This design was run with modified .lib files in place of the original ASAP7 PDK's. Gate delays, capacitances and power were changed (see the excerpt below), so these are not the results of the original ASAP7. The PDK's .lef, .gds and wire RC files are unchanged.

<file path="src/rtl/ring_phase_monitor.sv">
// ring_phase_monitor
//   Watches a one-hot ring counter. It encodes the sampled vector to a binary
//   phase index, checks that each sample is one-hot and that the ring steps by
//   rotate-left, and counts full revolutions. Errors are reported as 1-cycle
//   pulses, as a sticky flag and as a saturating error count.
//
//   Optional feature macro: RING_MON_HOLD_EN
//     defined   - in TRACK, a sample equal to the previous one is legal and
//                 changes nothing (suits a clock-enabled ring counter).
//     undefined - in TRACK, a sample equal to the previous one is a step error.
//
//   Reset is asynchronous and active-low, on the port named rst.

module ring_phase_monitor #(
    parameter int WIDTH = 4,
    parameter int REV_W = 8,
    parameter int ERR_W = 4,
    localparam int PW   = (WIDTH > 1) ? $clog2(WIDTH) : 1
) (
    input  logic             clk,
    input  logic             rst,
    input  logic [WIDTH-1:0] ring_in,
    input  logic             ring_vld,
    input  logic             src_sync,
    input  logic             clr_err,
    output logic [PW-1:0]    phase,
    output logic             phase_vld,
    output logic             wrap,
    output logic [REV_W-1:0] rev_cnt,
    output logic             onehot_err,
    output logic             step_err,
    output logic             err_sticky,
    output logic [ERR_W-1:0] err_cnt
);

    typedef enum logic {
        ST_ACQ   = 1'b0,
        ST_TRACK = 1'b1
    } state_t;

    localparam logic [ERR_W-1:0] ERR_MAX = '1;
    localparam logic [ERR_W-1:0] ERR_ONE = ERR_W'(1);
    localparam logic [REV_W-1:0] REV_ONE = REV_W'(1);
    localparam logic [WIDTH-1:0] VEC_ONE = WIDTH'(1);

    state_t           state_reg;
    logic [WIDTH-1:0] prev_reg;

    // Decoded view of the current sample relative to the stored one.
    logic [PW-1:0]    sample_idx;
    logic [WIDTH-1:0] prev_rotl;
    logic             sample_onehot;
    logic             sample_is_step;
    logic             sample_is_hold;
    logic             sample_is_wrap;
    logic             take_sample;
    logic             onehot_hit;
    logic             step_hit;
    logic             err_hit;

    // Exactly one bit set: non-zero and clearing the lowest set bit leaves zero.
    assign sample_onehot = (ring_in != '0) &&
                           ((ring_in & (ring_in - VEC_ONE)) == '0);

    assign prev_rotl = {prev_reg[WIDTH-2:0], prev_reg[WIDTH-1]};

    // One-hot to binary: index bit b is the OR of every ring bit whose
    // position has bit b set. Only meaningful when the sample is one-hot.
    generate
        for (genvar gi = 0; gi < PW; gi++) begin : g_idx_bit
            logic [WIDTH-1:0] sel;
            for (genvar gj = 0; gj < WIDTH; gj++) begin : g_idx_sel
                if (((gj >> gi) & 1) != 0) begin : g_on
                    assign sel[gj] = ring_in[gj];
                end else begin : g_off
                    assign sel[gj] = 1'b0;
                end
            end
            assign sample_idx[gi] = |sel;
        end
    endgenerate

    // src_sync overrides any same-cycle sample, so it gates every event.
    assign take_sample    = ring_vld && !src_sync;
    assign sample_is_step = (ring_in == prev_rotl);
    assign sample_is_wrap = sample_is_step && prev_reg[WIDTH-1];

`ifdef RING_MON_HOLD_EN
    assign sample_is_hold = (ring_in == prev_reg);
`else
    assign sample_is_hold = 1'b0;
`endif

    // Classify the sample into the two error kinds; they are mutually exclusive.
    always_comb begin
        onehot_hit = 1'b0;
        step_hit   = 1'b0;
        if (take_sample) begin
            if (!sample_onehot) begin
                onehot_hit = 1'b1;
            end else if (state_reg == ST_TRACK && !sample_is_step && !sample_is_hold) begin
                step_hit = 1'b1;
            end
        end
    end

    assign err_hit = onehot_hit || step_hit;

    // Tracking FSM: state, stored sample, phase and the per-sample pulses.
    always_ff @(posedge clk or negedge rst) begin
        if (!rst) begin
            state_reg  <= ST_ACQ;
            prev_reg   <= '0;
            phase      <= '0;
            phase_vld  <= 1'b0;
            wrap       <= 1'b0;
            rev_cnt    <= '0;
            onehot_err <= 1'b0;
            step_err   <= 1'b0;
        end else begin
            wrap       <= 1'b0;
            onehot_err <= onehot_hit;
            step_err   <= step_hit;
            if (src_sync) begin
                // Upstream ring is being reset: drop lock quietly.
                state_reg <= ST_ACQ;
                prev_reg  <= '0;
                phase_vld <= 1'b0;
            end else if (ring_vld) begin
                case (state_reg)
                    ST_ACQ: begin
                        if (sample_onehot) begin
                            state_reg <= ST_TRACK;
                            prev_reg  <= ring_in;
                            phase     <= sample_idx;
                            phase_vld <= 1'b1;
                        end
                    end
                    ST_TRACK: begin
                        if (!sample_onehot) begin
                            // Lost the ring; phase keeps the last legal index.
                            state_reg <= ST_ACQ;
                            phase_vld <= 1'b0;
                        end else if (sample_is_step) begin
                            prev_reg <= ring_in;
                            phase    <= sample_idx;
                            if (sample_is_wrap) begin
                                wrap    <= 1'b1;
                                rev_cnt <= rev_cnt + REV_ONE;
                            end
                        end else if (!sample_is_hold) begin
                            // Unexpected but legal vector: re-lock onto it.
                            prev_reg <= ring_in;
                            phase    <= sample_idx;
                        end
                    end
                    default: begin
                        state_reg <= ST_ACQ;
                        phase_vld <= 1'b0;
                    end
                endcase
            end
        end
    end

    // Error accounting: an error in the same cycle as clr_err takes precedence.
    always_ff @(posedge clk or negedge rst) begin
        if (!rst) begin
            err_sticky <= 1'b0;
            err_cnt    <= '0;
        end else if (err_hit) begin
            err_sticky <= 1'b1;
            if (clr_err) begin
                err_cnt <= ERR_ONE;
            end else if (err_cnt != ERR_MAX) begin
                err_cnt <= err_cnt + ERR_ONE;
            end
        end else if (clr_err) begin
            err_sticky <= 1'b0;
            err_cnt    <= '0;
        end
    end

endmodule
</file>
<file path="config.mk">
export PLATFORM = asap7
export DESIGN_NAME = ring_phase_monitor
export DESIGN_NICKNAME = d
export VERILOG_FILES = /design/src/rtl/ring_phase_monitor.sv
export SDC_FILE = /design/constraint.sdc
export NUM_CORES = 1
export LEC_CHECK = 0
export ABC_AREA = 0
export BUFFER_PORTS_ARGS = -buffer_cell BUFx2_ASAP7_75t_R
export CAP_MARGIN = 5
export CORE_MARGIN = 1
export CORE_UTILIZATION = 28
export CORNER = WC
export CTS_CLUSTER_DIAMETER = 10
export CTS_CLUSTER_SIZE = 14
export DETAILED_ROUTE_END_ITERATION = 12
export PLACE_DENSITY = 0.57
export SLEW_MARGIN = 20
export SYNTH_ARGS = -nofsm -noshare
export SYNTH_HDL_FRONTEND = slang
export SYNTH_SLANG_ARGS = --single-unit
export WC_NLDM_LIB_FILES = /design/modified/asap7sc7p5t_AO_RVT_SS_nldm_211120.lib /design/modified/asap7sc7p5t_INVBUF_RVT_SS_nldm_220122.lib /design/modified/asap7sc7p5t_OA_RVT_SS_nldm_211120.lib /design/modified/asap7sc7p5t_SIMPLE_RVT_SS_nldm_211120.lib /design/modified/asap7sc7p5t_SEQ_RVT_SS_nldm_220123.lib
</file>
<file path="constraint.sdc">
# times in ps, capacitances in fF
create_clock -name clk -period 505 [get_ports clk]
set_clock_uncertainty 5 [all_clocks]
set_input_delay 50.5 -clock clk [delete_from_list [all_inputs] [get_ports clk]]
set_output_delay 50.5 -clock clk [all_outputs]
set_load 10 [all_outputs]
</file>
<file path="asap7_excerpts/config.mk">
# From asap7/config.mk (excerpt)
# A value set with ?= is a default, which the design's own settings replace.
export DONT_USE_CELLS          = *x1p*_ASAP7* *xp*_ASAP7*
export DONT_USE_CELLS          += SDF* ICG*
export IO_PLACER_H             ?= M4
export IO_PLACER_V             ?= M5
export PLACE_DENSITY ?= 0.60
export MIN_ROUTING_LAYER       ?= M2
export MIN_CLK_ROUTING_LAYER   ?= M4
export MAX_ROUTING_LAYER       ?= M7
</file>
<file path="asap7_excerpts/tech.lef">
# From asap7/lef/asap7_tech_1x_201209.lef (excerpt)
LAYER M2
  TYPE ROUTING ;
  DIRECTION HORIZONTAL ;
  WIDTH 0.018 ;
  PITCH 0.045 0.036 ;
END M2
LAYER M3
  TYPE ROUTING ;
  DIRECTION VERTICAL ;
  PITCH 0.036 ;
  WIDTH 0.018 ;
END M3
LAYER M4
  TYPE ROUTING ;
  DIRECTION HORIZONTAL ;
  PITCH 0.048 ;
  WIDTH 0.024 ;
END M4
LAYER M5
  TYPE ROUTING ;
  DIRECTION VERTICAL ;
  PITCH 0.048 ;
  WIDTH 0.024 ;
END M5
LAYER M6
  TYPE ROUTING ;
  DIRECTION HORIZONTAL ;
  PITCH 0.064 ;
  WIDTH 0.032 ;
END M6
LAYER M7
  TYPE ROUTING ;
  DIRECTION VERTICAL ;
  PITCH 0.064 ;
  WIDTH 0.032 ;
  TYPE ROUTING ;
  DIRECTION VERTICAL ;
END M7
# From asap7/lef/asap7sc7p5t_28_R_1x_220121a.lef (excerpt)
SITE asap7sc7p5t
  CLASS CORE ;
  SIZE 0.054 BY 0.270 ;
END asap7sc7p5t
</file>
<file path="asap7_excerpts/setRC.tcl">
# From asap7/setRC.tcl (excerpt)
# kohm/um and fF/um, for estimates until the routed wires are extracted.
set_layer_rc -layer M2 -resistance 4.62311E-02 -capacitance 1.84542E-01
set_layer_rc -layer M3 -resistance 3.63251E-02 -capacitance 1.53955E-01
set_layer_rc -layer M4 -resistance 2.03083E-02 -capacitance 1.89434E-01
set_layer_rc -layer M5 -resistance 1.93005E-02 -capacitance 1.71593E-01
set_layer_rc -layer M6 -resistance 1.18619E-02 -capacitance 1.76146E-01
set_layer_rc -layer M7 -resistance 1.25311E-02 -capacitance 1.47030E-01
set_wire_rc -signal -resistance 3.23151E-02 -capacitance 1.73323E-01
set_wire_rc -clock -resistance 5.13971E-02 -capacitance 1.44549E-01
</file>
<file path="asap7_excerpts/modified/cells.lib">
/* modified .lib: these are not the original PDK's values */
/* An excerpt, not the whole library; the values are the modified ones that the flow read. Cells:
   for some kinds of gate, the type with the most total area after synthesis of run 1. It also
   covers part of the worst setup path after layout of run 1. Some of that path's arcs have their
   delay table, with only the index points near the path's slews and loads. Where several tables fit
   an arc's edges, the slowest sets its delay; tables that set no delay on this path are left out.
   Further tables are examples, with their first few index points only. All files have the units and
   conditions of the first. Other cells, attributes and tables are omitted. */
/* /design/modified/asap7sc7p5t_AO_RVT_SS_nldm_211120.lib (modified) */
library (asap7sc7p5t_AO_RVT_SS_nldm_211120) {
  delay_model : table_lookup;
  capacitive_load_unit (1,ff);
  leakage_power_unit : "1pW";
  time_unit : "1ps";
  voltage_unit : "1V";
  input_threshold_pct_fall : 50;
  input_threshold_pct_rise : 50;
  nom_voltage : 0.63;
  output_threshold_pct_fall : 50;
  output_threshold_pct_rise : 50;
  slew_lower_threshold_pct_fall : 10;
  slew_lower_threshold_pct_rise : 10;
  slew_upper_threshold_pct_fall : 90;
  slew_upper_threshold_pct_rise : 90;
  lu_table_template (delay_template_7x7_x1) {
    variable_1 : input_net_transition;
    variable_2 : total_output_net_capacitance;
  }
  cell (AO32x1_ASAP7_75t_R) {
    area : 0.11664;
    leakage_power () {
      value : 3541.88;
    }
    pin (Y) {
      direction : output;
      function : "(A1 * A2 * A3) + (B1 * B2)";
      timing () {
        related_pin : "A1";
        timing_sense : positive_unate;
        timing_type : combinational;
        cell_rise (delay_template_7x7_x1) {
          index_1 ("5, 10");
          index_2 ("0.72, 1.44, 2.88");
          values ( \
            "22.3728, 26.4389, 33.5464", \
            "23.3139, 27.3906, 34.4738" \
          );
        }
      }
    }
    pin (A1) {
      direction : input;
      capacitance : 0.565043;
    }
    pin (A2) {
      direction : input;
      capacitance : 0.463253;
    }
    pin (A3) {
      direction : input;
      capacitance : 0.521696;
    }
    pin (B1) {
      direction : input;
      capacitance : 0.502624;
    }
    pin (B2) {
      direction : input;
      capacitance : 0.451444;
    }
  }
}
/* /design/modified/asap7sc7p5t_INVBUF_RVT_SS_nldm_220122.lib (modified) */
library (asap7sc7p5t_INVBUF_RVT_SS_nldm_211120) {
  lu_table_template (delay_template_7x7_x1) {
    variable_1 : input_net_transition;
    variable_2 : total_output_net_capacitance;
  }
  power_lut_template (power_template_7x7_x1) {
    variable_1 : input_transition_time;
    variable_2 : total_output_net_capacitance;
  }
  cell (BUFx2_ASAP7_75t_R) {
    area : 0.0729;
    leakage_power () {
      value : 3224.89;
    }
    pin (Y) {
      direction : output;
      function : "A";
      timing () {
        related_pin : "A";
        timing_sense : positive_unate;
        timing_type : combinational;
        cell_rise (delay_template_7x7_x1) {
          index_1 ("5, 10");
          index_2 ("1.44, 2.88, 5.76");
          values ( \
            "17.085, 20.7934, 27.5558", \
            "18.4129, 22.1379, 28.8308" \
          );
        }
      }
    }
    pin (A) {
      direction : input;
      capacitance : 0.552085;
    }
  }
  cell (INVx1_ASAP7_75t_R) {
    area : 0.04374;
    leakage_power () {
      value : 898.091;
    }
    pin (Y) {
      direction : output;
      function : "!A";
      timing () {
        related_pin : "A";
        timing_sense : negative_unate;
        timing_type : combinational;
        cell_rise (delay_template_7x7_x1) {
          index_1 ("5, 10, 20");
          index_2 ("0.72, 1.44, 2.88");
          values ( \
            "12.8175, 18.8641, 30.8035", \
            "15.1001, 21.1884, 33.1415", \
            "19.6209, 25.8372, 37.8171" \
          );
        }
      }
      internal_power () {
        related_pin : "A";
        rise_power (power_template_7x7_x1) {
          index_1 ("5, 10");
          index_2 ("0.72, 1.44, 2.88");
          values ( \
            "0.0651973, 0.0662038, 0.0669193", \
            "0.0633336, 0.0647682, 0.0656116" \
          );
        }
      }
    }
    pin (A) {
      direction : input;
      capacitance : 0.54404;
    }
  }
}
/* /design/modified/asap7sc7p5t_OA_RVT_SS_nldm_211120.lib (modified) */
library (asap7sc7p5t_OA_RVT_SS_nldm_211120) {
  lu_table_template (delay_template_7x7_x1) {
    variable_1 : input_net_transition;
    variable_2 : total_output_net_capacitance;
  }
  cell (OA21x2_ASAP7_75t_R) {
    area : 0.10206;
    leakage_power () {
      value : 4567.09;
    }
    pin (Y) {
      direction : output;
      function : "(A1 * B) + (A2 * B)";
      timing () {
        related_pin : "A1";
        timing_sense : positive_unate;
        timing_type : combinational;
        cell_rise (delay_template_7x7_x1) {
          index_1 ("5, 10, 20");
          index_2 ("1.44, 2.88");
          values ( \
            "20.5342, 24.4797", \
            "21.5753, 25.5262", \
            "23.9229, 27.855" \
          );
        }
      }
    }
    pin (A1) {
      direction : input;
      capacitance : 0.507875;
    }
    pin (A2) {
      direction : input;
      capacitance : 0.537495;
    }
    pin (B) {
      direction : input;
      capacitance : 0.526292;
    }
  }
}
/* /design/modified/asap7sc7p5t_SIMPLE_RVT_SS_nldm_211120.lib (modified) */
library (asap7sc7p5t_SIMPLE_RVT_SS_nldm_211120) {
  lu_table_template (delay_template_7x7_x1) {
    variable_1 : input_net_transition;
    variable_2 : total_output_net_capacitance;
  }
  power_lut_template (power_template_7x7_x1) {
    variable_1 : input_transition_time;
    variable_2 : total_output_net_capacitance;
  }
  cell (AND2x2_ASAP7_75t_R) {
    area : 0.08748;
    leakage_power () {
      value : 4132.98;
    }
    pin (Y) {
      direction : output;
      function : "(A * B)";
      timing () {
        related_pin : "A";
        timing_sense : positive_unate;
        timing_type : combinational;
        cell_rise (delay_template_7x7_x1) {
          index_1 ("5, 10");
          index_2 ("1.44, 2.88");
          values ( \
            "23.2319, 27.8902", \
            "24.4026, 29.0586" \
          );
        }
      }
    }
    pin (A) {
      direction : input;
      capacitance : 0.545945;
    }
    pin (B) {
      direction : input;
      capacitance : 0.598273;
    }
  }
  cell (NAND2x1_ASAP7_75t_R) {
    area : 0.08748;
    leakage_power () {
      value : 1254.48;
    }
    pin (Y) {
      direction : output;
      function : "(!A) + (!B)";
      timing () {
        related_pin : "A";
        timing_sense : negative_unate;
        timing_type : combinational;
        cell_rise (delay_template_7x7_x1) {
          index_1 ("5, 10, 20");
          index_2 ("0.72, 1.44, 2.88");
          values ( \
            "12.6808, 16.7017, 24.5741", \
            "14.0737, 18.1291, 26.0342", \
            "17.0706, 21.1015, 29.0068" \
          );
        }
      }
    }
    pin (A) {
      direction : input;
      capacitance : 0.980393;
    }
    pin (B) {
      direction : input;
      capacitance : 0.979911;
    }
  }
  cell (NOR2x1_ASAP7_75t_R) {
    area : 0.08748;
    leakage_power () {
      value : 2015.27;
    }
    pin (Y) {
      direction : output;
      function : "(!A * !B)";
      timing () {
        related_pin : "A";
        timing_sense : negative_unate;
        timing_type : combinational;
        cell_rise (delay_template_7x7_x1) {
          index_1 ("5, 10, 20");
          index_2 ("0.72, 1.44");
          values ( \
            "11.0163, 14.6899", \
            "12.3057, 16.0065", \
            "14.5377, 18.2662" \
          );
        }
      }
    }
    pin (A) {
      direction : input;
      capacitance : 0.996617;
    }
    pin (B) {
      direction : input;
      capacitance : 1.01299;
    }
  }
  cell (OR3x1_ASAP7_75t_R) {
    area : 0.08748;
    leakage_power () {
      value : 1646.38;
    }
    pin (Y) {
      direction : output;
      function : "(A) + (B) + (C)";
    }
    pin (A) {
      direction : input;
      capacitance : 0.571146;
    }
    pin (B) {
      direction : input;
      capacitance : 0.531339;
    }
    pin (C) {
      direction : input;
      capacitance : 0.531881;
    }
  }
  cell (OR3x2_ASAP7_75t_R) {
    area : 0.10206;
    pin (Y) {
      direction : output;
      function : "(A) + (B) + (C)";
      timing () {
        related_pin : "C";
        timing_sense : positive_unate;
        timing_type : combinational;
        cell_fall (delay_template_7x7_x1) {
          index_1 ("40, 80");
          index_2 ("2.88, 5.76");
          values ( \
            "73.5343, 84.5975", \
            "80.8582, 91.9803" \
          );
        }
      }
    }
    pin (A) {
      direction : input;
      capacitance : 0.57173;
    }
    pin (B) {
      direction : input;
      capacitance : 0.52911;
    }
    pin (C) {
      direction : input;
      capacitance : 0.559828;
    }
  }
  cell (OR4x1_ASAP7_75t_R) {
    area : 0.10206;
    pin (Y) {
      direction : output;
      function : "(A) + (B) + (C) + (D)";
      timing () {
        related_pin : "D";
        timing_sense : positive_unate;
        timing_type : combinational;
        cell_fall (delay_template_7x7_x1) {
          index_1 ("10, 20");
          index_2 ("0.72, 1.44, 2.88");
          values ( \
            "63.122, 69.9996, 81.0066", \
            "65.0785, 71.965, 82.9686" \
          );
        }
      }
    }
    pin (A) {
      direction : input;
      capacitance : 0.576148;
    }
    pin (B) {
      direction : input;
      capacitance : 0.530275;
    }
    pin (C) {
      direction : input;
      capacitance : 0.526087;
    }
    pin (D) {
      direction : input;
      capacitance : 0.545944;
    }
  }
  cell (OR5x1_ASAP7_75t_R) {
    area : 0.11664;
    pin (Y) {
      direction : output;
      function : "(A) + (B) + (C) + (D) + (E)";
      timing () {
        related_pin : "D";
        timing_sense : positive_unate;
        timing_type : combinational;
        cell_fall (delay_template_7x7_x1) {
          index_1 ("40, 80, 160");
          index_2 ("0.72, 1.44");
          values ( \
            "82.7453, 90.4619", \
            "88.9266, 96.6496", \
            "97.0826, 105.126" \
          );
        }
      }
    }
    pin (A) {
      direction : input;
      capacitance : 0.50238;
    }
    pin (B) {
      direction : input;
      capacitance : 0.452129;
    }
    pin (C) {
      direction : input;
      capacitance : 0.450522;
    }
    pin (D) {
      direction : input;
      capacitance : 0.451853;
    }
    pin (E) {
      direction : input;
      capacitance : 0.490537;
    }
  }
  cell (TIEHIx1_ASAP7_75t_R) {
    area : 0.04374;
    leakage_power () {
      value : 2.52788;
    }
    pin (H) {
      direction : output;
      function : "1";
    }
  }
  cell (XNOR2x1_ASAP7_75t_R) {
    area : 0.17496;
    leakage_power () {
      value : 4719.55;
    }
    pin (Y) {
      direction : output;
      function : "(A * B) + (!A * !B)";
      timing () {
        related_pin : "A";
        timing_sense : positive_unate;
        timing_type : combinational;
        when : "B";
        cell_fall (delay_template_7x7_x1) {
          index_1 ("40, 80");
          index_2 ("0.72, 1.44, 2.88");
          values ( \
            "33.0653, 36.2349, 42.0666", \
            "41.0271, 44.4013, 50.3908" \
          );
        }
      }
      timing () {
        related_pin : "B";
        timing_sense : negative_unate;
        timing_type : combinational;
        when : "!A";
        cell_rise (delay_template_7x7_x1) {
          index_1 ("10, 20, 40, 80");
          index_2 ("0.72, 1.44, 2.88");
          values ( \
            "14.2977, 18.5019, 26.7753", \
            "16.5662, 20.7706, 29.0413", \
            "20.1862, 25.0324, 33.5066", \
            "25.055, 31.007, 41.3128" \
          );
        }
      }
      internal_power () {
        related_pin : "B";
        when : "!A";
        rise_power (power_template_7x7_x1) {
          index_1 ("5, 10");
          index_2 ("0.72, 1.44, 2.88");
          values ( \
            "0.153084, 0.153634, 0.154084", \
            "0.151369, 0.151897, 0.152899" \
          );
        }
      }
    }
    pin (A) {
      direction : input;
      capacitance : 1.23986;
    }
    pin (B) {
      direction : input;
      capacitance : 1.24771;
    }
  }
}
/* /design/modified/asap7sc7p5t_SEQ_RVT_SS_nldm_220123.lib (modified) */
library (asap7sc7p5t_SEQ_RVT_SS_nldm_220123) {
  lu_table_template (delay_template_7x7) {
    variable_1 : input_net_transition;
    variable_2 : total_output_net_capacitance;
  }
  power_lut_template (passive_power_template_7x1) {
    variable_1 : input_transition_time;
  }
  cell (DFFASRHQNx1_ASAP7_75t_R) {
    area : 0.37908;
    leakage_power () {
      value : 5405.93;
    }
    pin (QN) {
      direction : output;
      function : "IQN";
      timing () {
        related_pin : "CLK";
        timing_sense : non_unate;
        timing_type : rising_edge;
        cell_fall (delay_template_7x7) {
          index_1 ("10, 20, 40");
          index_2 ("1.44, 2.88");
          values ( \
            "100.707, 116.325", \
            "104.753, 120.376", \
            "112.347, 127.982" \
          );
        }
      }
    }
    pin (CLK) {
      direction : input;
      capacitance : 0.399263;
      internal_power () {
        when : "(!D * !RESETN * !SETN * !QN)";
        rise_power (passive_power_template_7x1) {
          index_1 ("5, 10, 20");
          values ( \
            "0.161324, 0.160129, 0.158237" \
          );
        }
      }
    }
    pin (D) {
      direction : input;
      capacitance : 0.485586;
    }
    pin (RESETN) {
      direction : input;
      capacitance : 0.647703;
    }
    pin (SETN) {
      direction : input;
      capacitance : 0.944297;
    }
    ff (IQN,IQNN) {
      clear : "!SETN";
      clocked_on : "CLK";
      next_state : "!D";
      preset : "!RESETN";
    }
  }
}
</file>
# results with the modified .lib
The excerpt's cells in the synthesized netlist of run 1
{"lib_cell": "DFFASRHQNx1", "n": 24, "total_area_um2": 9.098}
{"lib_cell": "XNOR2x1", "n": 8, "total_area_um2": 1.400}
{"lib_cell": "INVx1", "n": 28, "total_area_um2": 1.225}
{"lib_cell": "AO32x1", "n": 6, "total_area_um2": 0.700}
{"lib_cell": "OR3x1", "n": 8, "total_area_um2": 0.700}
{"lib_cell": "NAND2x1", "n": 5, "total_area_um2": 0.437}
{"lib_cell": "OA21x2", "n": 4, "total_area_um2": 0.408}
{"lib_cell": "AND2x2", "n": 4, "total_area_um2": 0.350}
{"lib_cell": "BUFx2", "n": 4, "total_area_um2": 0.292}
{"lib_cell": "OR4x1", "n": 2, "total_area_um2": 0.204}
{"lib_cell": "NOR2x1", "n": 2, "total_area_um2": 0.175}
{"lib_cell": "OR5x1", "n": 1, "total_area_um2": 0.117}
{"lib_cell": "OR3x2", "n": 1, "total_area_um2": 0.102}
{"lib_cell": "TIEHIx1", "n": 1, "total_area_um2": 0.044}
{"lib_cell": "other types (12)", "n": 28, "total_area_um2": 3.587}
{"lib_cell": "all cells", "n": 126, "total_area_um2": 18.837}

Cell delays on the worst setup path of the routed design of run 1
Extracted parasitics: loads include the wires, and delays are computed at the effective capacitance, not at the whole load.
{"block": "layout_launch", "path_type": "register to register", "launch_clock_arrival_ps": 46.6}
{"lib_cell": "DFFASRHQNx1", "pins": "CLK->QN", "edges": "rise->fall", "wire_delay_in_ps": 0.0, "in_slew_ps": 37.0, "fanout": 3, "load_fF": 2.69, "cell_delay_ps": 124.7, "out_arrival_ps": 171.3}
{"lib_cell": "XNOR2x1", "pins": "A->Y", "edges": "fall->fall", "wire_delay_in_ps": 0.2, "in_slew_ps": 64.3, "fanout": 1, "load_fF": 0.78, "cell_delay_ps": 38.2, "out_arrival_ps": 209.6}
{"lib_cell": "OR4x1", "pins": "D->Y", "edges": "fall->fall", "wire_delay_in_ps": 0.1, "in_slew_ps": 19.9, "fanout": 3, "load_fF": 2.07, "cell_delay_ps": 76.6, "out_arrival_ps": 286.3}
{"lib_cell": "OR3x2", "pins": "C->Y", "edges": "fall->fall", "wire_delay_in_ps": 0.3, "in_slew_ps": 40.4, "fanout": 8, "load_fF": 5.52, "cell_delay_ps": 83.3, "out_arrival_ps": 369.9}
{"lib_cell": "OR5x1", "pins": "D->Y", "edges": "fall->fall", "wire_delay_in_ps": 0.8, "in_slew_ps": 49.7, "fanout": 1, "load_fF": 1.27, "cell_delay_ps": 90.2, "out_arrival_ps": 460.9}
{"lib_cell": "XNOR2x1", "pins": "B->Y", "edges": "fall->rise", "wire_delay_in_ps": 0.0, "in_slew_ps": 35.3, "fanout": 1, "load_fF": 0.53, "cell_delay_ps": 18.1, "out_arrival_ps": 479.0}
{"block": "layout_path_end", "arrival_time_ps": 479.1, "required_ps": 520.7, "setup_slack_ps": 41.6}

# results with the modified .lib
==> out/metrics.cfg, run 1 <==
[finish]
final_cell_mix = 32 x BUFx2, 28 x INVx1, 24 x DFFASRHQNx1, 24 x TIEHIx1
syn_to_final_growth_pct = 25.47
fin_nets = 188
fin_cells = 237
diodes = 0
post-route-util_pct = 35.78
largest_register_ffs = 8
final_common_cell = BUFx2
drive_gt1_share_pct = 31.07

[floorplanning]
initial_core_util_pct = 28.52
num_rows = 30
fp.dieW_um = 10.20
dieArea_um2 = 104.1
core_area_um2 = 66.05
die_h_um = 10.20
io_pins = 28

[min_path]
hold_path.class = in2async

[pwr]
p_per_area_mw_per_mm2 = 2580
intPower_uw = 32.34
switching_share_pct = 46.40
peakVddDrop_uv = 606.3
clkPwrFrac_pct = 24.9
p_leak_uw = 0.3498
combPwrFrac_pct = 34.7
p_switching_uw = 28.30
power_frac_seq_pct = 40.4

[clocking]
cts_tree = built
path_clk_slew_ps = 39
root_buffer = BUFx2
clk_latency_ps = 47
numCtsBuffers = 3
post-cts-setup-buffers = 0
clockBufferDepth = 2
cts_sinks = 24
ctsHtreeMaxLevel = 1
ctsResizeCount = 0

[sta]
slew_headroom_pct = 66.45
period_minus_slack_ps = 463.4
setup_tns_ps = 0
rsz0062_at_grt = no
fmax_mhz = 2158
maxSlewViolCount = 0
setup_violations = 0
worst_pin_slew_ps = 107.4
fin_ws_ps = 41.59
timing_hold_violations_final = 0
timing.final.crit_share_pct = 91.76

[critical_path]
startpoint_type = register
critPathRequiredTime_ps = 521
cp_max_fo = 8
critPathArrivalTime_ps = 479
cpMaxStageDelayCell = DFFASRHQNx1
cpPeakStageDelay_ps = 125
worstPathCellList = XNOR2x1 > OR4x1 > OR3x2 > OR5x1 > XNOR2x1
path_delay_family = simple AND/OR/NAND/NOR gates
critPathCaptureType = register
path_common_cell = XNOR2x1
path_buf_inv = 0
worstSetupPathType = reg2reg

[global_route]
grt_first_pass_wirelength_um = 574
grt_start_max_net_pins = 25
grt_overflow = 0
grt_usage_pct = 4.376
grt_pass1_vias = 1231

[place]
place.gp.congestion = 0.5109
dp_slack_ps = 40.30
port_buffers = 27
placedCellCount = 232
post-dp-hpwl_um = 262.4

[route]
drt-total-wl_um = 339
antenna_left = 0
post_drt_wl_per_cell_um = 1.430
num_vias = 1258
viasPerCell = 5.308
post-route-drc-count = 0
drt-initial-drc-count = 45
first_pass_iters = 3

[synthesis]
ys_types = 26
synth_seq_cells = 24
yosys_warnings = 1
synth_area_um2 = 18.84
seq_area_frac_synth_pct = 48.30
postSynthAreaPerCell_um2 = 0.1495
synthCells = 126

[run_status]
status = finished clean

[job]
maxCapViolations = 0

routing by layer:
layer / wire length [µm] / GRT usage [%] / up-vias / part of all wire (%)
M7: 0 / 0 / - / 0
M6: 0 / 0 / 0 / 0
M5: 9 / 1.251 / 0 / 2.7
M4: 35 / 2.244 / 12 / 10
M3: 153 / 7.895 / 60 / 45
M2: 140 / 10.22 / 701 / 41
M1: - / - / 485 / -
worst paths after layout:
check	start	endpoint	slack (ps)	cells past startpoint
min reg2reg	err_cnt[1]	err_cnt[1]	90	1
max	prev_reg[3]	rev_cnt[6]	42	5
max in group asynchronous	rst	prev_reg[3]	454	2
min	rst	wrap	6	2
max reg2reg	prev_reg[3]	rev_cnt[6]	42	5
min in group clk	clr_err	err_cnt[1]	9	3
power groups by stage:
stage	clock, µW	sequential (µW)	combinational (µW)
3_3_place_gp	0	25.3	21.2
6_report	15.2	24.7	21.2
4_1_cts	16.1	24.7	21.3
5_1_grt	17.3	24.8	22.4
3_5_place_dp	0	25.3	21.2
2_1_floorplan	0	25.1	16.5
synth_stat cells:
cell type,count,area (µm²)
OR4x2,5,0.5832
AOI21x1,2,0.2333
XNOR2x1,8,1.400
AO32x1,6,0.6998
OA211x2,2,0.2333
AND4x1,1,0.1021
NOR2x1,2,0.1750
AO21x1,3,0.2624
AND2x2,4,0.3499
AO31x2,1,0.2333
TIEHIx1,1,0.04374
AND3x1,3,0.2624
OA21x2,4,0.4082
NAND3x1,2,0.3208
AOI211x1,2,0.3499
OR5x1,1,0.1166
NAND2x1,5,0.4374
XNOR2x2,5,0.8019
AND5x1,1,0.1166
OR3x2,1,0.1021
BUFx2,4,0.2916
INVx1,28,1.225
DFFASRHQNx1,24,9.098
OR3x1,8,0.6998
OR4x1,2,0.2041
OR2x2,1,0.08748
cells by family after synthesis:
family,synth area share [%]
other cells,0.2322
simple gates,18.89
compound gates,12.85
xor+xnor,11.69
flops,48.30
buf+inv,8.050
through the flow:
stage	cell area (µm²)	total power, µW	hold slack, ps
floorplan	19.84	41.58	14.43
finish	23.63	60.99	5.650
global route	23.63	64.49	6.073
global placement	23.27	46.43	56.25
CTS	23.63	62.08	6.747
detailed placement	23.27	46.47	56.05
layout make-up:
cell class | instances | area [µm²]
Multi-Input combinational cell | 69 | 8.179
Sequential cell | 24 | 9.098
Fill cell | 351 | 42.41
Timing Repair Buffer | 29 | 2.114
Tap cell | 60 | 1.750
Tie cell | 24 | 1.050
Clock buffer | 3 | 0.2187
Inverter | 28 | 1.225
repair_timing:
action | 4_1_cts | 5_1_grt
hold buffers | 2 | 0
endpoints found under the hold margin | 26 | 0
setup endpoints to repair | 0 | 0
Note: power is estimated with default switching activity, not from simulation.
==> run 2: changes to the inputs <==
--- a/config.mk
+++ b/config.mk
@@ -7,5 +7,4 @@
 export LEC_CHECK = 0
 export ABC_AREA = 0
-export BUFFER_PORTS_ARGS = -buffer_cell BUFx2_ASAP7_75t_R
 export CAP_MARGIN = 5
 export CORE_MARGIN = 1
@@ -15,5 +14,6 @@
 export CTS_CLUSTER_SIZE = 14
 export DETAILED_ROUTE_END_ITERATION = 12
-export PLACE_DENSITY = 0.57
+export DONT_BUFFER_PORTS = 1
+export PLACE_DENSITY = 0.53
 export SLEW_MARGIN = 20
 export SYNTH_ARGS = -nofsm -noshare
==> constraint.sdc (replaced) <==
# times in ps, capacitances in fF
create_clock -name clk -period 505 [get_ports clk]
set_clock_uncertainty 5 [all_clocks]
set_input_delay 101 -clock clk [delete_from_list [all_inputs] [get_ports clk]]
set_output_delay 101 -clock clk [all_outputs]
set_load 10 [all_outputs]
# results with the modified .lib
==> run 2 against run 1 <==
Compared with the run above:
- combinational power fell by 13%
- worst setup slack worse by 0.98 ps
- wire length is 2.7% higher
- largest cell class unchanged
==> out/metrics.cfg, run 2 (synthesis results as in run 1) <==
[clocking]
ctsHtreeMaxLevel = 1  ; unchanged
cts_tree = built
numCtsBuffers = 3  ; unchanged
path_clk_slew_ps = 41  ; +3 ps
clk_latency_ps = 49  ; +2 ps
ctsResizeCount = 0  ; unchanged
clockBufferDepth = 2  ; unchanged
cts_sinks = 24  ; unchanged
root_buffer = BUFx2

[critical_path]
critPathCaptureType = register
critPathRequiredTime_ps = 523  ; +2 ps
rrSetupSlack_ps = 41  ; about the same
startpoint_type = register
worstRegToRegCells = 5  ; unchanged
critPathArrivalTime_ps = 482  ; +3 ps
worstReg2RegStart = prev_reg[3]
worstSetupPathType = reg2reg
reg2reg_to = rev_cnt[6]
cp_max_fo = 8  ; unchanged

[global_route]
grt_first_pass_wirelength_um = 576  ; +0.35%
grt_overflow = 0  ; unchanged
grt_start_max_net_pins = 15  ; -40%
grt_pass1_vias = 1173  ; -4.7%
grt_usage_pct = 4.416  ; +0.040 points

[finish]
n_fill_cell = 329  ; -6.3%
regArea_um2 = 9.098  ; unchanged
diodes = 0  ; unchanged
fin_nets = 174  ; -7.4%
largest_register_ffs = 8  ; unchanged
syn_to_final_growth_pct = 20.98
drive_gt1_share_pct = 25.61  ; -5.5 points
final_cell_mix = 28 x INVx1, 24 x DFFASRHQNx1, 24 x TIEHIx1, 18 x BUFx2
design_area_um2 = 22.79  ; -3.6%
multi_input_comb_area_um2 = 8.179  ; unchanged
final_common_cell = INVx1

[place]
post-dp-hpwl_um = 267.6  ; +2.0%
placedInstanceArea_um2 = 22.10  ; -5.0%
dp_slack_ps = 40.87  ; +0.5738 ps
port_buffers = 0  ; -100%
place.gp.congestion = 0.5019  ; -1.8%

[floorplanning]
fp.dieW_um = 10.20  ; unchanged
num_rows = 30  ; unchanged
die_h_um = 10.20  ; unchanged
io_pins = 28  ; unchanged
initial_core_util_pct = 28.52  ; unchanged
core_area_um2 = 66.05  ; unchanged
dieArea_um2 = 104.1  ; unchanged

[pwr]
peakVddDrop_uv = 776.4  ; +28%
p_per_area_mw_per_mm2 = 2770  ; +7.3%
p_leak_uw = 0.3228  ; -7.7%

[sta]
fmax_mhz = 2153  ; -0.21%
maxSlewViolCount = 0  ; unchanged
setup_violations = 0  ; unchanged
hold_ws_ps = 17.36  ; +11.71 ps
worst_pin_slew_ps = 226.3  ; +118.9 ps
setup_tns_ps = 0  ; unchanged
period_minus_slack_ps = 464.4  ; +0.9832 ps
rsz0062_at_grt = no
fin_ws_ps = 40.61  ; -0.9832 ps
timing_hold_violations_final = 0  ; unchanged
timing.final.crit_share_pct = 91.96  ; +0.19 points
slew_headroom_pct = 29.30  ; -37 points

[route]
drt-initial-drc-count = 39  ; -13%
antenna_left = 0  ; unchanged
viasPerCell = 5.362  ; +1.0%
wl_m4_um = 49  ; +40%
m2_length_um = 123  ; -12%
num_vias = 1201  ; -4.5%
m3WireLength_um = 166  ; +8.5%
post-route-drc-count = 0  ; unchanged
post_drt_wl_per_cell_um = 1.554  ; +8.6%
drt-total-wl_um = 348  ; +2.7%
first_pass_iters = 4  ; +1

[min_path]
hold_path.class = in2reg
hold_start = clr_err
min_to = err_cnt[1]
hold_depth = 1

[run_status]
status = finished clean

[job]
maxCapViolations = 0  ; unchanged

[run 2: worst max path at each step]
| stage | from | cells after the start | end |
|---|---|---|---|
| CTS | prev_reg[3] | 5 | rev_cnt[6] |
| finish | prev_reg[3] | 5 | rev_cnt[6] |
| detailed placement | prev_reg[3] | 5 | rev_cnt[6] |
| global route | prev_reg[3] | 5 | rev_cnt[6] |
| global placement | prev_reg[3] | 5 | rev_cnt[6] |
| floorplan | prev_reg[3] | 5 | rev_cnt[6] |
[run 2: metal layers]
layer | up-vias | share of wire [%] | global-route usage, %
M4 | 14 | 14 | 3.005
M7 | - | 0 | 0
M6 | 0 | 0 | 0
M3 | 75 | 48 | 8.638
M5 | 0 | 2.6 | 0.7089
M1 | 462 | - | -
M2 | 650 | 35 | 9.302
[run 2: report_power, final]
| part | switching, µW | internal (µW) | leakage, µW |
|---|---|---|---|
| registers | 1.12 | 23.4 | 0.0652 |
| clock network | 12.3 | 7.81 | 0.0105 |
| logic | 14.2 | 3.99 | 0.247 |
[run 2: final cells by class]
type / instances / area share (%)
Multi-Input combinational cell: 69 / 35.89
Inverter: 28 / 5.374
Tap cell: 60 / 7.678
Timing Repair Buffer: 15 / 4.798
Clock buffer: 4 / 1.727
Tie cell: 24 / 4.607
Sequential cell: 24 / 39.92
[run 2: stage by stage]
stage	total power, µW	std cells	utilization, %
5_1_grt	66.20	224	34.50
6_report	63.12	224	34.50
3_3_place_gp	42.62	216	33.47
2_1_floorplan	41.58	149	-
4_1_cts	63.56	222	34.28
3_5_place_dp	42.72	216	33.47
[run 2: repair_timing]
item                      in CTS  in global routing
hold endpoints to repair       9                 10
setup buffers                  0                  0
hold buffers                   2                  2
[run 2: critical path, cell delays in order, from the launching register on]
cell and delay [ps]:
DFFASRHQNx1 124, XNOR2x1 37, OR4x1 78, OR3x2 84, OR5x1 90, XNOR2x1 19
==> run 3: changes to the inputs <==
REMOVE_ABC_BUFFERS = 1   (was default)
# results with the modified .lib
==> run 3 against run 2 <==
Compared with the run above:
- non-clock buffer count is 2 lower
- sequential power hardly changed
- maximum frequency is 0.60% lower
- cell area is 0.64% lower
- critical path type unchanged
- largest cell class unchanged
==> out/metrics.cfg, run 3 (synthesis results as in run 1) <==
[route]
antenna_left = 0  ; unchanged
post-route-drc-count = 0  ; unchanged
viasPerCell = 5.423  ; +1.2%
m3WireLength_um = 148  ; -11%
first_pass_iters = 3  ; -1
drt-initial-drc-count = 10  ; -74%
m2_length_um = 130  ; +5.7%
num_vias = 1204  ; +0.25%
post_drt_wl_per_cell_um = 1.536  ; -1.1%
drt-total-wl_um = 341  ; -2.0%
wl_m4_um = 48  ; -2.0%

[finish]
largest_register_ffs = 8  ; unchanged
drive_gt1_share_pct = 24.69  ; -0.92 points
diodes = 0  ; unchanged
final_cell_mix = 28 x INVx1, 24 x DFFASRHQNx1, 24 x TIEHIx1, 16 x BUFx2
final_common_cell = INVx1
fin_nets = 172  ; -1.1%
syn_to_final_growth_pct = 20.20
post-route-util_pct = 34.28  ; -0.22 points

[clocking]
clockBufferDepth = 2  ; unchanged
post-cts-setup-buffers = 0  ; unchanged
cts_tree = built
cts_sinks = 24  ; unchanged
path_clk_slew_ps = 44  ; +2 ps
ctsResizeCount = 0  ; unchanged
root_buffer = BUFx2
ctsHtreeMaxLevel = 1  ; unchanged
clk_latency_ps = 51  ; about the same
numCtsBuffers = 3  ; unchanged

[min_path]
hold_start = clr_err
hold_path.class = in2reg

[sta]
hold_ws_ps = 15.94  ; -1.418 ps
rsz0062_at_grt = no
fmax_mhz = 2140  ; -0.60%
slew_headroom_pct = 29.27  ; -0.031 points
setup_violations = 0  ; unchanged
worst_pin_slew_ps = 226.4  ; +0.09815 ps
maxSlewViolCount = 0  ; unchanged
timing_hold_violations_final = 0  ; unchanged
period_minus_slack_ps = 467.2  ; +2.799 ps
setup_tns_ps = 0  ; unchanged
timing.final.crit_share_pct = 92.51  ; +0.55 points

[critical_path]
worstReg2RegStart = prev_reg[3]
critPathCaptureType = register
critPathRequiredTime_ps = 523  ; about the same
worstSetupPathType = reg2reg
startpoint_type = register
cp_max_fo = 8  ; unchanged
crit_start = prev_reg[3]
critPathArrivalTime_ps = 485  ; +3 ps

[global_route]
grt_overflow = 0  ; unchanged
grt_usage_pct = 4.435  ; +0.020 points
grt_first_pass_wirelength_um = 568  ; -1.4%
grt_pass1_vias = 1149  ; -2.0%
grt_start_max_net_pins = 16  ; +1

[run_status]
status = finished clean

[floorplanning]
die_h_um = 10.20  ; unchanged
dieArea_um2 = 104.1  ; unchanged
core_area_um2 = 66.05  ; unchanged
num_rows = 30  ; unchanged
io_pins = 28  ; unchanged
fp.dieW_um = 10.20  ; unchanged
initial_core_util_pct = 28.52  ; unchanged

[place]
port_buffers = 0  ; unchanged
place.gp.congestion = 0.4963  ; -1.1%
post-dp-hpwl_um = 264.7  ; -1.1%

[pwr]
intPower_uw = 35.07  ; -0.35%
p_switching_uw = 28.03  ; +1.5%
p_leak_uw = 0.3196  ; -1.0%
clkPwrFrac_pct = 32.3  ; +0.5 points
p_per_area_mw_per_mm2 = 2801  ; +1.1%
switching_share_pct = 44.20  ; +0.46 points
power_frac_seq_pct = 38.7  ; -0.2 points
combPwrFrac_pct = 29.0  ; -0.2 points
peakVddDrop_uv = 709.3  ; -8.6%

[job]
maxCapViolations = 0  ; unchanged

[run 3: cell types whose count changed in the layout (fill, tap and decap cells not counted), sizes merged]
| cell | before | now |
|---|---|---|
| BUF | 19 | 17 |
[run 3: stage by stage]
| stage | power (µW) | area [µm²] | cells | setup WS (ps) |
|---|---|---|---|---|
| after global placement | 42.62 | 22.10 | 216 | 48.79 |
| after CTS | 64.02 | 22.64 | 222 | 37.23 |
| after floorplan | 40.93 | 19.55 | 145 | 51.72 |
| after global routing | 66.11 | 22.64 | 222 | 24.48 |
| after detailed placement | 42.74 | 22.10 | 216 | 38.31 |
| final | 63.41 | 22.64 | 222 | 37.81 |
[run 3: final cells by class]
type	instances	area, µm²
Fill cell	324	43.40
Sequential cell	24	9.098
Multi-Input combinational cell	69	8.179
Tap cell	60	1.750
Inverter	28	1.225
Tie cell	24	1.050
Timing Repair Buffer	13	0.9477
Clock buffer	4	0.3937
[run 3: critical path: stages (launching register included)]
cell,delay (ps)
DFFASRHQNx1,125
XNOR2x1,39
OR4x1,78
OR3x2,83
OR5x1,91
XNOR2x1,19
[run 3: timing repair]
item                                   in CTS  in global routing
endpoints found under the hold margin      15                  0
hold buffers                                2                  0
setup endpoints to repair                   0                  0
[run 3: final timing paths]
check / endpoint / slack, ps / cells after the start
max in group asynchronous: phase[1] / 439 / 1
hold / removal: err_cnt[1] / 16 / 1
min in group asynchronous: onehot_err / 23 / 1
setup / recovery: rev_cnt[6] / 38 / 5
setup reg to reg: rev_cnt[6] / 38 / 5
hold reg to reg: err_cnt[1] / 89 / 1
[run 3: power by group through the flow]
stage	clock, µW	sequential, µW	combinational [µW]
2_1_floorplan	0	25.1	15.8
3_3_place_gp	0	25.3	17.4
3_5_place_dp	0	25.2	17.5
4_1_cts	20.9	24.6	18.5
5_1_grt	22.2	24.6	19.3
6_report	20.5	24.5	18.4
[run 3: routing by layer]
layer | part of all wire (%) | global-route usage, % | vias up
M1 | - | - | 455
M2 | 38 | 9.617 | 665
M3 | 43 | 7.988 | 68
M4 | 14 | 2.845 | 16
M5 | 4.4 | 1.501 | 0
M6 | 0 | 0 | 0
M7 | 0 | 0 | -
